$ cat src/rtl/fifo_stream_reader.sv
`default_nettype none
// ============================================================================
// fifo_stream_reader : turns a 1-cycle-latency FIFO read port into a
// valid/ready stream through a 2-entry buffer (full rate, no bubbles).
// Revision: 1.0
// ============================================================================
module fifo_stream_reader #(
   parameter int DATA_WIDTH = 8,
   parameter int CNT_WIDTH  = 16
) (
   input  logic                  clk,
   input  logic                  rst,
   input  logic                  fifo_empty,
   output logic                  fifo_rd_en,
   input  logic [DATA_WIDTH-1:0] fifo_rd_data,
   output logic                  m_valid,
   input  logic                  m_ready,
   output logic [DATA_WIDTH-1:0] m_data,
   output logic [1:0]            occ,
   output logic [CNT_WIDTH-1:0]  xfer_count
);

   logic [DATA_WIDTH-1:0] mem_q [2];
   logic [DATA_WIDTH-1:0] mem_d [2];
   logic                  hd_q;
   logic                  hd_d;
   logic [1:0]            occ_q;
   logic [1:0]            occ_d;
   logic                  inflight_q;
   logic                  inflight_d;
   logic [CNT_WIDTH-1:0]  xfer_count_q;
   logic [CNT_WIDTH-1:0]  xfer_count_d;

   logic                  pop;
   logic [2:0]            demand;
   logic                  slot;

   always_comb begin
      mem_d        = mem_q;
      hd_d         = hd_q;
      occ_d        = occ_q;
      inflight_d   = inflight_q;
      xfer_count_d = xfer_count_q;
      pop          = 1'b0;
      demand       = 3'd0;
      slot         = 1'b0;
      fifo_rd_en   = 1'b0;

      pop = (occ_q != 2'd0) & m_ready;

      // Words owned after this edge; a pop only happens with occ>=1, so no underflow.
      demand = {1'b0, occ_q} + {2'b00, inflight_q} - {2'b00, pop};

      // rst gates the strobe so the FIFO is never read while both blocks are held in reset.
      fifo_rd_en = ~rst & ~fifo_empty & (demand < 3'd2);

      // Capture slot from pre-pop state; occ<=1 whenever a word is in flight.
      slot = hd_q ^ occ_q[0];
      if (inflight_q) begin
         mem_d[slot] = fifo_rd_data;
      end

      occ_d        = demand[1:0];
      hd_d         = hd_q ^ pop;
      inflight_d   = fifo_rd_en;
      xfer_count_d = xfer_count_q + CNT_WIDTH'(pop);
   end

   always_ff @(posedge clk or posedge rst) begin
      if (rst) begin
         mem_q[0]     <= '0;
         mem_q[1]     <= '0;
         hd_q         <= 1'b0;
         occ_q        <= 2'd0;
         inflight_q   <= 1'b0;
         xfer_count_q <= '0;
      end else begin
         mem_q[0]     <= mem_d[0];
         mem_q[1]     <= mem_d[1];
         hd_q         <= hd_d;
         occ_q        <= occ_d;
         inflight_q   <= inflight_d;
         xfer_count_q <= xfer_count_d;
      end
   end

   assign m_valid    = (occ_q != 2'd0);
   assign m_data     = mem_q[hd_q];
   assign occ        = occ_q;
   assign xfer_count = xfer_count_q;

endmodule
`default_nettype wire

$ cat config.mk
export PLATFORM = asap7
export DESIGN_NAME = fifo_stream_reader
export DESIGN_NICKNAME = d
export VERILOG_FILES = /design/src/rtl/fifo_stream_reader.sv
export SDC_FILE = /design/constraint.sdc
export NUM_CORES = 1
export LEC_CHECK = 0
export BUFFER_PORTS_ARGS = -buffer_cell BUFx4_ASAP7_75t_R
export CAP_MARGIN = 15
export CORE_AREA = 1.5 1.5 8.9 9.1
export CORNER = TC
export DETAILED_ROUTE_END_ITERATION = 8
export DIE_AREA = 0 0 10.4 10.6
export MAX_ROUTING_LAYER = M5
export PLACE_DENSITY = 0.73
export REMOVE_ABC_BUFFERS = 1
export SLEW_MARGIN = 20
export SYNTH_ARGS = -nofsm -noshare
export SYNTH_HDL_FRONTEND = slang
export SYNTH_SLANG_ARGS = --single-unit
$ cat constraint.sdc
# times in ps, capacitances in fF
create_clock -name clk -period 585 [get_ports clk]
set_input_delay 29.25 -clock clk [delete_from_list [all_inputs] [get_ports clk]]
set_output_delay 29.25 -clock clk [all_outputs]
set_load 1 [all_outputs]
==> summary.json, run 1 <==
{
  "initial_core_util": 0.4910,
  "critPathCaptureType": "flop",
  "synthesized_instance_count": 172,
  "cts_tree": "built",
  "status": "completed",
  "timing.setup.tns_ps": 0,
  "mappedNetlistArea_um2": 26.29,
  "port-buffer-count": 39,
  "endpoints_failing_hold": 0,
  "synth_seq_area_share": 0.5191,
  "hpwl_dp_um": 336,
  "synth_warnings": 1,
  "cts_root_buf": "BUFx2",
  "via_per_inst": 5.561,
  "ys_ff_latch": 36,
  "synth_top_cell_by_area": "DFFASRHQNx1",
  "fin_nets": 269,
  "timing.final.crit_share": 0.5246,
  "placer_congestion": 0.5452,
  "path_max_fanout": 18,
  "clock_latency_ps": 52,
  "critical_path_required_ps": 620,
  "ios": 40,
  "area_growth_syn_to_layout_pct": 30.67,
  "global_route.overflow_total": 0,
  "timing.clock.skew_ps": 4.529,
  "drv.max_cap_violation_count": 0,
  "power_mw": 0.3661,
  "post-route-drc-count": 0,
  "number_of_buffers_on_the_longest_clock_path": 2,
  "placed_instances": 294,
  "fp.coreArea_um2": 53.54,
  "power.leakage_nw": 22.22,
  "route.vias.total": 1735,
  "maximum_number_of_pins_on_one_net_before_global_route_repair": 37,
  "wl_per_cell_um": 1.481,
  "avgSynthCellArea_um2": 0.1528,
  "grt_usage": 0.07042,
  "detail-route-antenna-nets": 0,
  "die-area_um2": 110.2,
  "period_needed_ps": 306.9,
  "cts.sinks": 36,
  "setup_violations": 0,
  "numCtsBuffers": 5,
  "die_h_um": 10.60,
  "criticalPathCategory": "flop to flop",
  "slew_viol_final": 0,
  "postCtsSetupRepairBufs": 0,
  "yosysTopAreaCellShare": 0.5191,
  "grt_pass1_wl_um": 783,
  "drt_iter0_drc": 19,
  "synthDistinctLibCells": 20,
  "crit-reg2reg-capture": "mem_q[9]$_DFFE_PP0P_",
  "maxClockFrequency_mhz": 3258,
  "r2r_slack_ps": 278,
  "launch_point_of_the_worst_hold_path": "rst",
  "power_per_unit_of_standard_cell_area_mw_per_mm2": 10660,
  "worst_hold_path_type": "primary input to flop",
  "hold-path-cell-count": 4,
  "clk_pin_slew_ps": 33,
  "tightestPinTransition_ps": 159.4,
  "critical_path.reg2reg.startpoint": "hd_q$_DFF_PP0_",
  "antenna_cells": 0,
  "floorplan.rows": 27,
  "synth_area_leaders": "DFFASRHQNx1, OA21x2, NAND2x1, XNOR2x2, INVx1",
  "number_of_cell_instances_on_the_worst_register_to_register_path": 4,
  "htree_levels": 2,
  "worstPathArrival_ps": 342,
  "dr.pass1.iters": 2,
  "worstHoldEndpoint": "inflight_q$_DFF_PP0_",
  "die_width_um": 10.40,
  "worst_setup_path_start_kind": "flop",
  "power.ir.vdd_worst_mv": 2.017,
  "postRouteWirelength_um": 462,
  "final_cell_count_no_fill": 312,
  "grt_setup_unrepaired": "false",
  "rel_slew_slack": 0.5020,
  "grt_pass1_vias": 1739,
  "final_layout_size_suffix_gt1_frac": 0.3876
}
[worst max-delay path by stage]
stage	startpoint	end	slack, ps	depth (start not counted)
floorplan	occ[0]$_DFF_PP0_	xfer_count[12]$_DFF_PP0_	304	4
global placement	hd_q$_DFF_PP0_	mem_q[11]$_DFFE_PP0P_	287	4
CTS	hd_q$_DFF_PP0_	mem_q[9]$_DFFE_PP0P_	278	4
finish	hd_q$_DFF_PP0_	mem_q[9]$_DFFE_PP0P_	278	4
detailed placement	hd_q$_DFF_PP0_	mem_q[14]$_DFFE_PP0P_	282	4
global route	hd_q$_DFF_PP0_	mem_q[9]$_DFFE_PP0P_	265	4
[area by class of cell]
class,instances,area (um^2)
clock inverter,1,0.07290
tie,36,1.575
tap,54,1.575
fill,312,19.19
sequential,36,13.65
multi-input combinational,97,10.61
timing repair buffer,50,4.797
inverter,31,1.356
clock buffer,7,0.7144
[where the power goes]
group          leakage [nW]  switching, mW  internal [mW]  total, mW
clock                 0.895         0.0242         0.0208     0.0450
sequential             6.57         0.0388          0.115      0.154
combinational          14.8         0.0595          0.108      0.167
[layout by cell type (no fill, tap or decap)]
cell type    instances
AND2x2               5
AND2x4               1
AND3x1               1
AO21x1               1
AOI21x1              1
BUFx2               15
BUFx3                1
BUFx4               39
BUFx8                2
DFFASRHQNx1         36
INVx1               31
INVx3                1
NAND2x1             25
OA21x2              25
OAI21x1              3
OR2x2                1
OR3x1                5
OR4x1                7
OR5x1                5
TIEHIx1             36
XNOR2x1              7
XNOR2x2             10
[synthesized netlist by cell type]
| master | instances |
|---|---|
| OA21x2 | 25 |
| AND2x2 | 5 |
| DFFASRHQNx1 | 36 |
| AND2x4 | 1 |
| OR5x1 | 5 |
| XNOR2x1 | 7 |
| BUFx3 | 3 |
| OR4x1 | 7 |
| TIEHIx1 | 1 |
| INVx1 | 31 |
| AND3x1 | 1 |
| OAI21x1 | 3 |
| AO21x1 | 1 |
| XNOR2x2 | 10 |
| BUFx2 | 3 |
| NAND2x1 | 25 |
| OR2x2 | 1 |
| BUFx6f | 1 |
| AOI21x1 | 1 |
| OR3x1 | 5 |
[worst max-delay path, cell delays in order, from the launching register on]
cell and delay, ps:
DFFASRHQNx1 131, XNOR2x1 48, NAND2x1 57, NAND2x1 26
OA21x2 25
[flip-flops by register name, summed over array words and instances, names as in the netlist]
register    flops
xfer_count     16
occ             2
inflight_q      1
hd_q            1
mem_q          16
[logic make-up (layout without fill, tap and decap cells)]
kind of cell / count (synthesis) / after routing / synth area share
xor+xnor: 17 / 17 / 0.1076
simple gates: 50 / 50 / 0.1780
flops: 36 / 36 / 0.5191
other cells: 1 / 36 / 0.001664
buf+inv: 38 / 89 / 0.07543
compound gates: 30 / 30 / 0.1181
[through the flow]
| step | setup slack, ps | utilization | cell area, um^2 | hold WS, ps |
|---|---|---|---|---|
| after floorplan | 304.1 | - | 27.19 | 39.92 |
| after global placement | 286.5 | 0.6133 | 32.83 | 60.90 |
| after CTS | 277.9 | 0.6334 | 33.91 | 0.07629 |
| after detailed placement | 282.0 | 0.6133 | 32.83 | 62.02 |
| after global routing | 264.7 | 0.6416 | 34.35 | 13.60 |
| final | 278.1 | 0.6416 | 34.35 | 15.93 |
[timing repair]
item | 4_1_cts | 5_1_grt
hold buffers | 4 | 6
endpoints found under the hold margin | 3 | 12
gates resized for setup | 0 | 0
[per-layer routing]
metal / vias to the layer above / wire (um) / global-route usage
M7: - / 0 / -
M4: 22 / 43 / 0.02813
M1: 664 / - / -
M2: 956 / 175 / 0.1116
M6: 0 / 0 / -
M3: 93 / 224 / 0.1074
M5: 0 / 19 / 0.01748
Power figures use the tool's default switching activity.
==> inputs of run 2 (changes only) <==
- PLACE_DENSITY: 0.73 -> 0.76
- clock period: 585 -> 270 ps (I/O delays scaled with it)
==> run 2 against run 1 <==
First-iteration DRC count grew 89%. Die area is the same. Largest power group unchanged. Wire length shrank 0.43%. Via count grew 3.1%. Power grew 120%. Highest routed layer unchanged.
==> summary.json, run 2 (synthesis results as in run 1) <==
{
  "criticalPathCategory": "flop to flop",
  "maximum_number_of_pins_on_one_net_before_global_route_repair": 37,
  "grt_usage": 0.07117,
  "post-route-drc-count": 0,
  "slew_viol_final": 0,
  "die_h_um": 10.60,
  "fin_nets": 287,
  "grt.busiest_layer": "M2",
  "timing.clock.skew_ps": 4.741,
  "clk_pin_slew_ps": 33,
  "tightestPinTransition_ps": 107.7,
  "dr.pass1.iters": 2,
  "postRouteWirelength_um": 460,
  "route.vias.total": 1788,
  "cts.sinks": 36,
  "power_switching_share": 0.3259,
  "ios": 40,
  "power.ir.vdd_worst_mv": 4.919,
  "setup_violations": 0,
  "r2r_slack_ps": 9,
  "final-seq-area_um2": 13.65,
  "m4RoutedLength_um": 30,
  "wl_per_cell_um": 1.398,
  "worst_setup_path_start_kind": "flop",
  "placer_congestion": 0.5595,
  "power_mw": 0.8237,
  "highest_count_cells_in_the_layout_ignoring_fill_and_taps": "BUFx4, DFFASRHQNx1, TIEHIx1",
  "path_max_fanout": 11,
  "final_layout_size_suffix_gt1_frac": 0.4291,
  "switchingPower_mw": 0.2685,
  "initial_core_util": 0.4910,
  "area_growth_syn_to_layout_pct": 36.16,
  "hpwl_dp_um": 334.8,
  "period_needed_ps": 261.2,
  "m2Wirelength_um": 185,
  "m2_usage": 0.1211,
  "number_of_buffers_on_the_longest_clock_path": 2,
  "detail-route-antenna-nets": 0,
  "antenna_cells": 0,
  "maxClockFrequency_mhz": 3829,
  "die_width_um": 10.40,
  "fp.coreArea_um2": 53.54,
  "cts_root_buf": "BUFx2",
  "critical_path_required_ps": 306,
  "internal_power_mw": 0.5552,
  "power.combinational.fraction": 0.525,
  "mostFrequentLayoutCell": "BUFx4",
  "die-area_um2": 110.2,
  "final.fill_count": 288,
  "endpoints_failing_hold": 0,
  "status": "completed",
  "pwr-share-seq": 0.362,
  "clock_latency_ps": 51,
  "share_clk_of_total_power": 0.112,
  "multi_input_area_um2": 10.63,
  "drt_iter0_drc": 36,
  "timing.setup.tns_ps": 0,
  "worstPathArrival_ps": 297,
  "via_per_inst": 5.435,
  "drv.max_cap_violation_count": 0,
  "htree_levels": 2,
  "routed-wl-m3_um": 219,
  "cts_tree": "built",
  "grt_util_m4": 0.02092,
  "critPathCaptureType": "flop",
  "rel_slew_slack": 0.6634,
  "grt_pass1_vias": 1800,
  "worst_hold_path_type": "primary input to flop",
  "numCtsBuffers": 5,
  "power_per_unit_of_standard_cell_area_mw_per_mm2": 23010,
  "grt_util_m3": 0.1031,
  "floorplan.rows": 27,
  "global_route.overflow_total": 0,
  "port-buffer-count": 39,
  "power.leakage_nw": 24.10,
  "placed_cell_area_um2": 33.88,
  "grt_pass1_wl_um": 780,
  "timing.final.crit_share": 0.9672,
  "finalInstanceArea_um2": 35.79
}
run 2: cell count changes in the layout (fill, tap and decap cells not counted):
| cell | previous run | this run |
|---|---|---|
| BUFx3 | 1 | 14 |
| BUFx2 | 15 | 20 |
| INVx3 | 1 | 0 |
| OR4x1 | 7 | 6 |
| OR4x2 | 0 | 1 |
run 2: metrics by stage:
step	hold slack (ps)	utilization	std cells	setup WS (ps)
final	4.173	0.6686	329	8.846
after global routing	0.1517	0.6686	329	-0.5275
after CTS	2.371	0.6626	325	1.972
after detailed placement	45.33	0.6329	306	2.276
after global placement	45.17	0.6329	306	6.836
after floorplan	24.17	-	200	-10.95
run 2: worst paths after layout:
check                                          from                       end  depth (start not counted)
min reg2reg                xfer_count[15]$_DFF_PP0_  xfer_count[15]$_DFF_PP0_                          2
max                         xfer_count[2]$_DFF_PP0_  xfer_count[12]$_DFF_PP0_                          4
min in group asynchronous                       rst      inflight_q$_DFF_PP0_                          4
max reg2reg                 xfer_count[2]$_DFF_PP0_  xfer_count[12]$_DFF_PP0_                          4
min                                 fifo_rd_data[2]      mem_q[2]$_DFFE_PP0P_                          3
max in group asynchronous                       rst   xfer_count[5]$_DFF_PP0_                          4
run 2: timing repair:
action                                  in CTS  in global routing
gates resized for setup                      0                  1
endpoints found under the setup margin       0                  5
setup buffers                                0                  1
hold buffers                                12                  3
endpoints found under the hold margin       17                  4
run 2: worst max-delay path, cell delays in order, from the launching register on:
cell and delay, ps:
DFFASRHQNx1 66, OR3x1 33, OR4x2 63, OR5x1 54
XNOR2x2 30
run 2: cell type report:
type,count,share of cell area
Sequential cell,36,0.3813
Multi-Input combinational cell,97,0.2969
Timing Repair Buffer,68,0.1760
Tap cell,54,0.04399
Tie cell,36,0.04399
Inverter,31,0.03788
Clock buffer,7,0.01996
run 2: routing by layer:
layer	share of wire	vias to the layer above
M1	-	701
M2	0.40	978
M3	0.48	82
M4	0.065	27
M5	0.052	0
M6	0	0
M7	0	-
run 2: power by group through the flow:
stage / Clock [mW] / Sequential, mW / Combinational [mW]
global placement: 0 / 0.303 / 0.425
finish: 0.0925 / 0.298 / 0.433
global route: 0.0982 / 0.303 / 0.458
floorplan: 0 / 0.327 / 0.246
detailed placement: 0 / 0.304 / 0.429
CTS: 0.0942 / 0.299 / 0.434
==> inputs of run 3 (changes only) <==
--- a/config.mk
+++ b/config.mk
@@ -11,2 +11,3 @@
 export CORNER = TC
+export CTS_CLUSTER_DIAMETER = 8
 export DETAILED_ROUTE_END_ITERATION = 8
==> constraint.sdc (replaced) <==
# times in ps, capacitances in fF
create_clock -name clk -period 270 [get_ports clk]
set_input_delay 54 -clock clk [delete_from_list [all_inputs] [get_ports clk]]
set_output_delay 54 -clock clk [all_outputs]
set_load 1 [all_outputs]
==> run 3 against run 2 <==
The flow now finishes with violations (setup timing). Sequential share of layout area shrank 0.46 points. Design area up 1.2%. Maximum frequency down 11%. Power increased by 7.7%. Non-clock buffer count down 9. Combinational power is 12% higher. Clock skew is 1.5 ps higher. Critical path depth rose by 2. Sequential power grew 3%. Via count up 0.28%. Global-route usage is 0.14 points higher. Critical path type is now flop to output port. Largest cell class unchanged.
==> summary.json, run 3 (synthesis results as in run 1) <==
{
  "status": "finished with violations",
  "failed_checks": "setup timing",
  "final.fill_count": 279,
  "power.leakage_nw": 25.34,
  "path_delay_family": "flip-flops",
  "r2r_slack_ps": 9,
  "area_growth_syn_to_layout_pct": 37.82,
  "post-route-drc-count": 0,
  "fin_nets": 279,
  "floorplan.rows": 27,
  "ios": 40,
  "timing.final.crit_share": 1.083,
  "die_width_um": 10.40,
  "path_buf_inv": 3,
  "criticalPathCategory": "flop to output port",
  "power.ir.vdd_worst_mv": 4.811,
  "initial_core_util": 0.4910,
  "cts.sinks": 36,
  "maxClockFrequency_mhz": 3420,
  "numCtsBuffers": 5,
  "final_cell_count_no_fill": 322,
  "period_needed_ps": 292.4,
  "critPathCaptureType": "output port",
  "grt_pass1_vias": 1714,
  "number_of_cell_instances_on_the_worst_register_to_register_path": 5,
  "critical_path.reg2reg.startpoint": "occ[1]$_DFF_PP0_",
  "grt_pass1_wl_um": 792,
  "drt_iter0_drc": 20,
  "placed_instances": 306,
  "grt_usage": 0.07254,
  "global_route.overflow_total": 0,
  "route.vias.total": 1793,
  "path_max_fanout": 3,
  "dr.pass1.iters": 2,
  "highest_count_cells_in_the_layout_ignoring_fill_and_taps": "DFFASRHQNx1, TIEHIx1, INVx1",
  "detail-route-antenna-nets": 0,
  "clock_latency_ps": 54,
  "pre_cts_ws_ps": 3.085,
  "placer_congestion": 0.5506,
  "crit_slowest_cell": "DFFASRHQNx1",
  "wl_per_cell_um": 1.491,
  "maximum_number_of_pins_on_one_net_before_global_route_repair": 37,
  "via_per_inst": 5.568,
  "critical_path.cell_chain": "BUFx3 -> OA21x2 -> AOI21x1 -> OR3x1 -> INVx1 -> BUFx4f",
  "final_layout_size_suffix_gt1_frac": 0.4403,
  "cts_tree": "built",
  "slew_viol_final": 0,
  "fp.coreArea_um2": 53.54,
  "crit-reg2reg-capture": "xfer_count[12]$_DFF_PP0_",
  "timing.critical_path.depth": 6,
  "htree_levels": 2,
  "final.setup.worst_slack_ps": -22.41,
  "rel_slew_slack": 0.6522,
  "postRouteWirelength_um": 480,
  "port-buffer-count": 39,
  "grt_setup_unrepaired": "true",
  "cts_root_buf": "BUFx2",
  "power_per_unit_of_standard_cell_area_mw_per_mm2": 24480,
  "routed-wl-m3_um": 219,
  "worstPathArrival_ps": 238,
  "drv.max_cap_violation_count": 0,
  "worst_setup_path_start_kind": "flop",
  "worst_hold_path_type": "primary input to flop",
  "hpwl_dp_um": 336.5,
  "antenna_cells": 0,
  "die_h_um": 10.60,
  "endpoints_failing_hold": 0,
  "timing.clock.skew_ps": 6.245,
  "m2Wirelength_um": 187,
  "setup_violations": 9,
  "critical_path_required_ps": 216,
  "cts_hold_repair.buffers": 0,
  "number_of_buffers_on_the_longest_clock_path": 2,
  "crit_path_end": "fifo_rd_en",
  "largest_stage_delay_worst_path_ps": 67,
  "cp-startpoint": "occ[1]$_DFF_PP0_",
  "tightestPinTransition_ps": 111.3,
  "m4RoutedLength_um": 42,
  "die-area_um2": 110.2,
  "clk_pin_slew_ps": 38
}
==> run 3: worst min path at each step <==
stage,startpoint,endpoint,cells after the start,slack (ps)
after floorplan,fifo_rd_data[0],mem_q[0]$_DFFE_PP0P_,1,65
after global placement,xfer_count[15]$_DFF_PP0_,xfer_count[15]$_DFF_PP0_,2,66
after detailed placement,xfer_count[15]$_DFF_PP0_,xfer_count[15]$_DFF_PP0_,2,67
after CTS,fifo_rd_data[0],mem_q[0]$_DFFE_PP0P_,2,22
after global routing,fifo_rd_data[5],mem_q[13]$_DFFE_PP0P_,2,19
final,fifo_rd_data[4],mem_q[12]$_DFFE_PP0P_,2,23
==> run 3: cell type report <==
type / count / area (um^2) / area share
well taps: 54 / 1.575 / 0.04346
tie cells: 36 / 1.575 / 0.04346
multi-input cells: 98 / 11.20 / 0.3091
clock inverters: 2 / 0.1604 / 0.004427
inverters: 31 / 1.356 / 0.03742
repair buffers: 59 / 6.153 / 0.1698
clock buffers: 6 / 0.5686 / 0.01569
flip-flops and latches: 36 / 13.65 / 0.3767
==> run 3: layer usage <==
layer,vias to the layer above,track usage,share of wire
M7,-,-,0
M6,0,-,0
M5,0,0.02623,0.065
M4,22,0.02380,0.088
M3,114,0.1003,0.46
M2,967,0.1246,0.39
M1,690,-,-
==> run 3: metrics by stage <==
step                setup TNS, ps    util  hold slack [ps]  area [um^2]  total power [mW]
floorplan                  -112.4       -            64.67        27.19            0.5727
global placement                0  0.6329            66.40        33.88            0.7277
detailed placement              0  0.6329            66.95        33.88            0.7327
CTS                        -60.73  0.6737            21.86        36.07            0.8867
global route               -122.7  0.6767            18.94        36.23            0.9224
finish                     -44.25  0.6767            22.97        36.23            0.8871
==> run 3: power breakdown <==
part	internal, mW	switching, mW
Clock	0.0377	0.0562
Combinational	0.297	0.190
Sequential	0.248	0.0580
==> run 3: repair_timing <==
action                                  CTS  global route
gates resized for setup                  29             1
gates cloned                              1             1
pin swaps                                10             1
endpoints found under the hold margin     0             0
endpoints found under the setup margin   10            13
setup buffers                             6             0
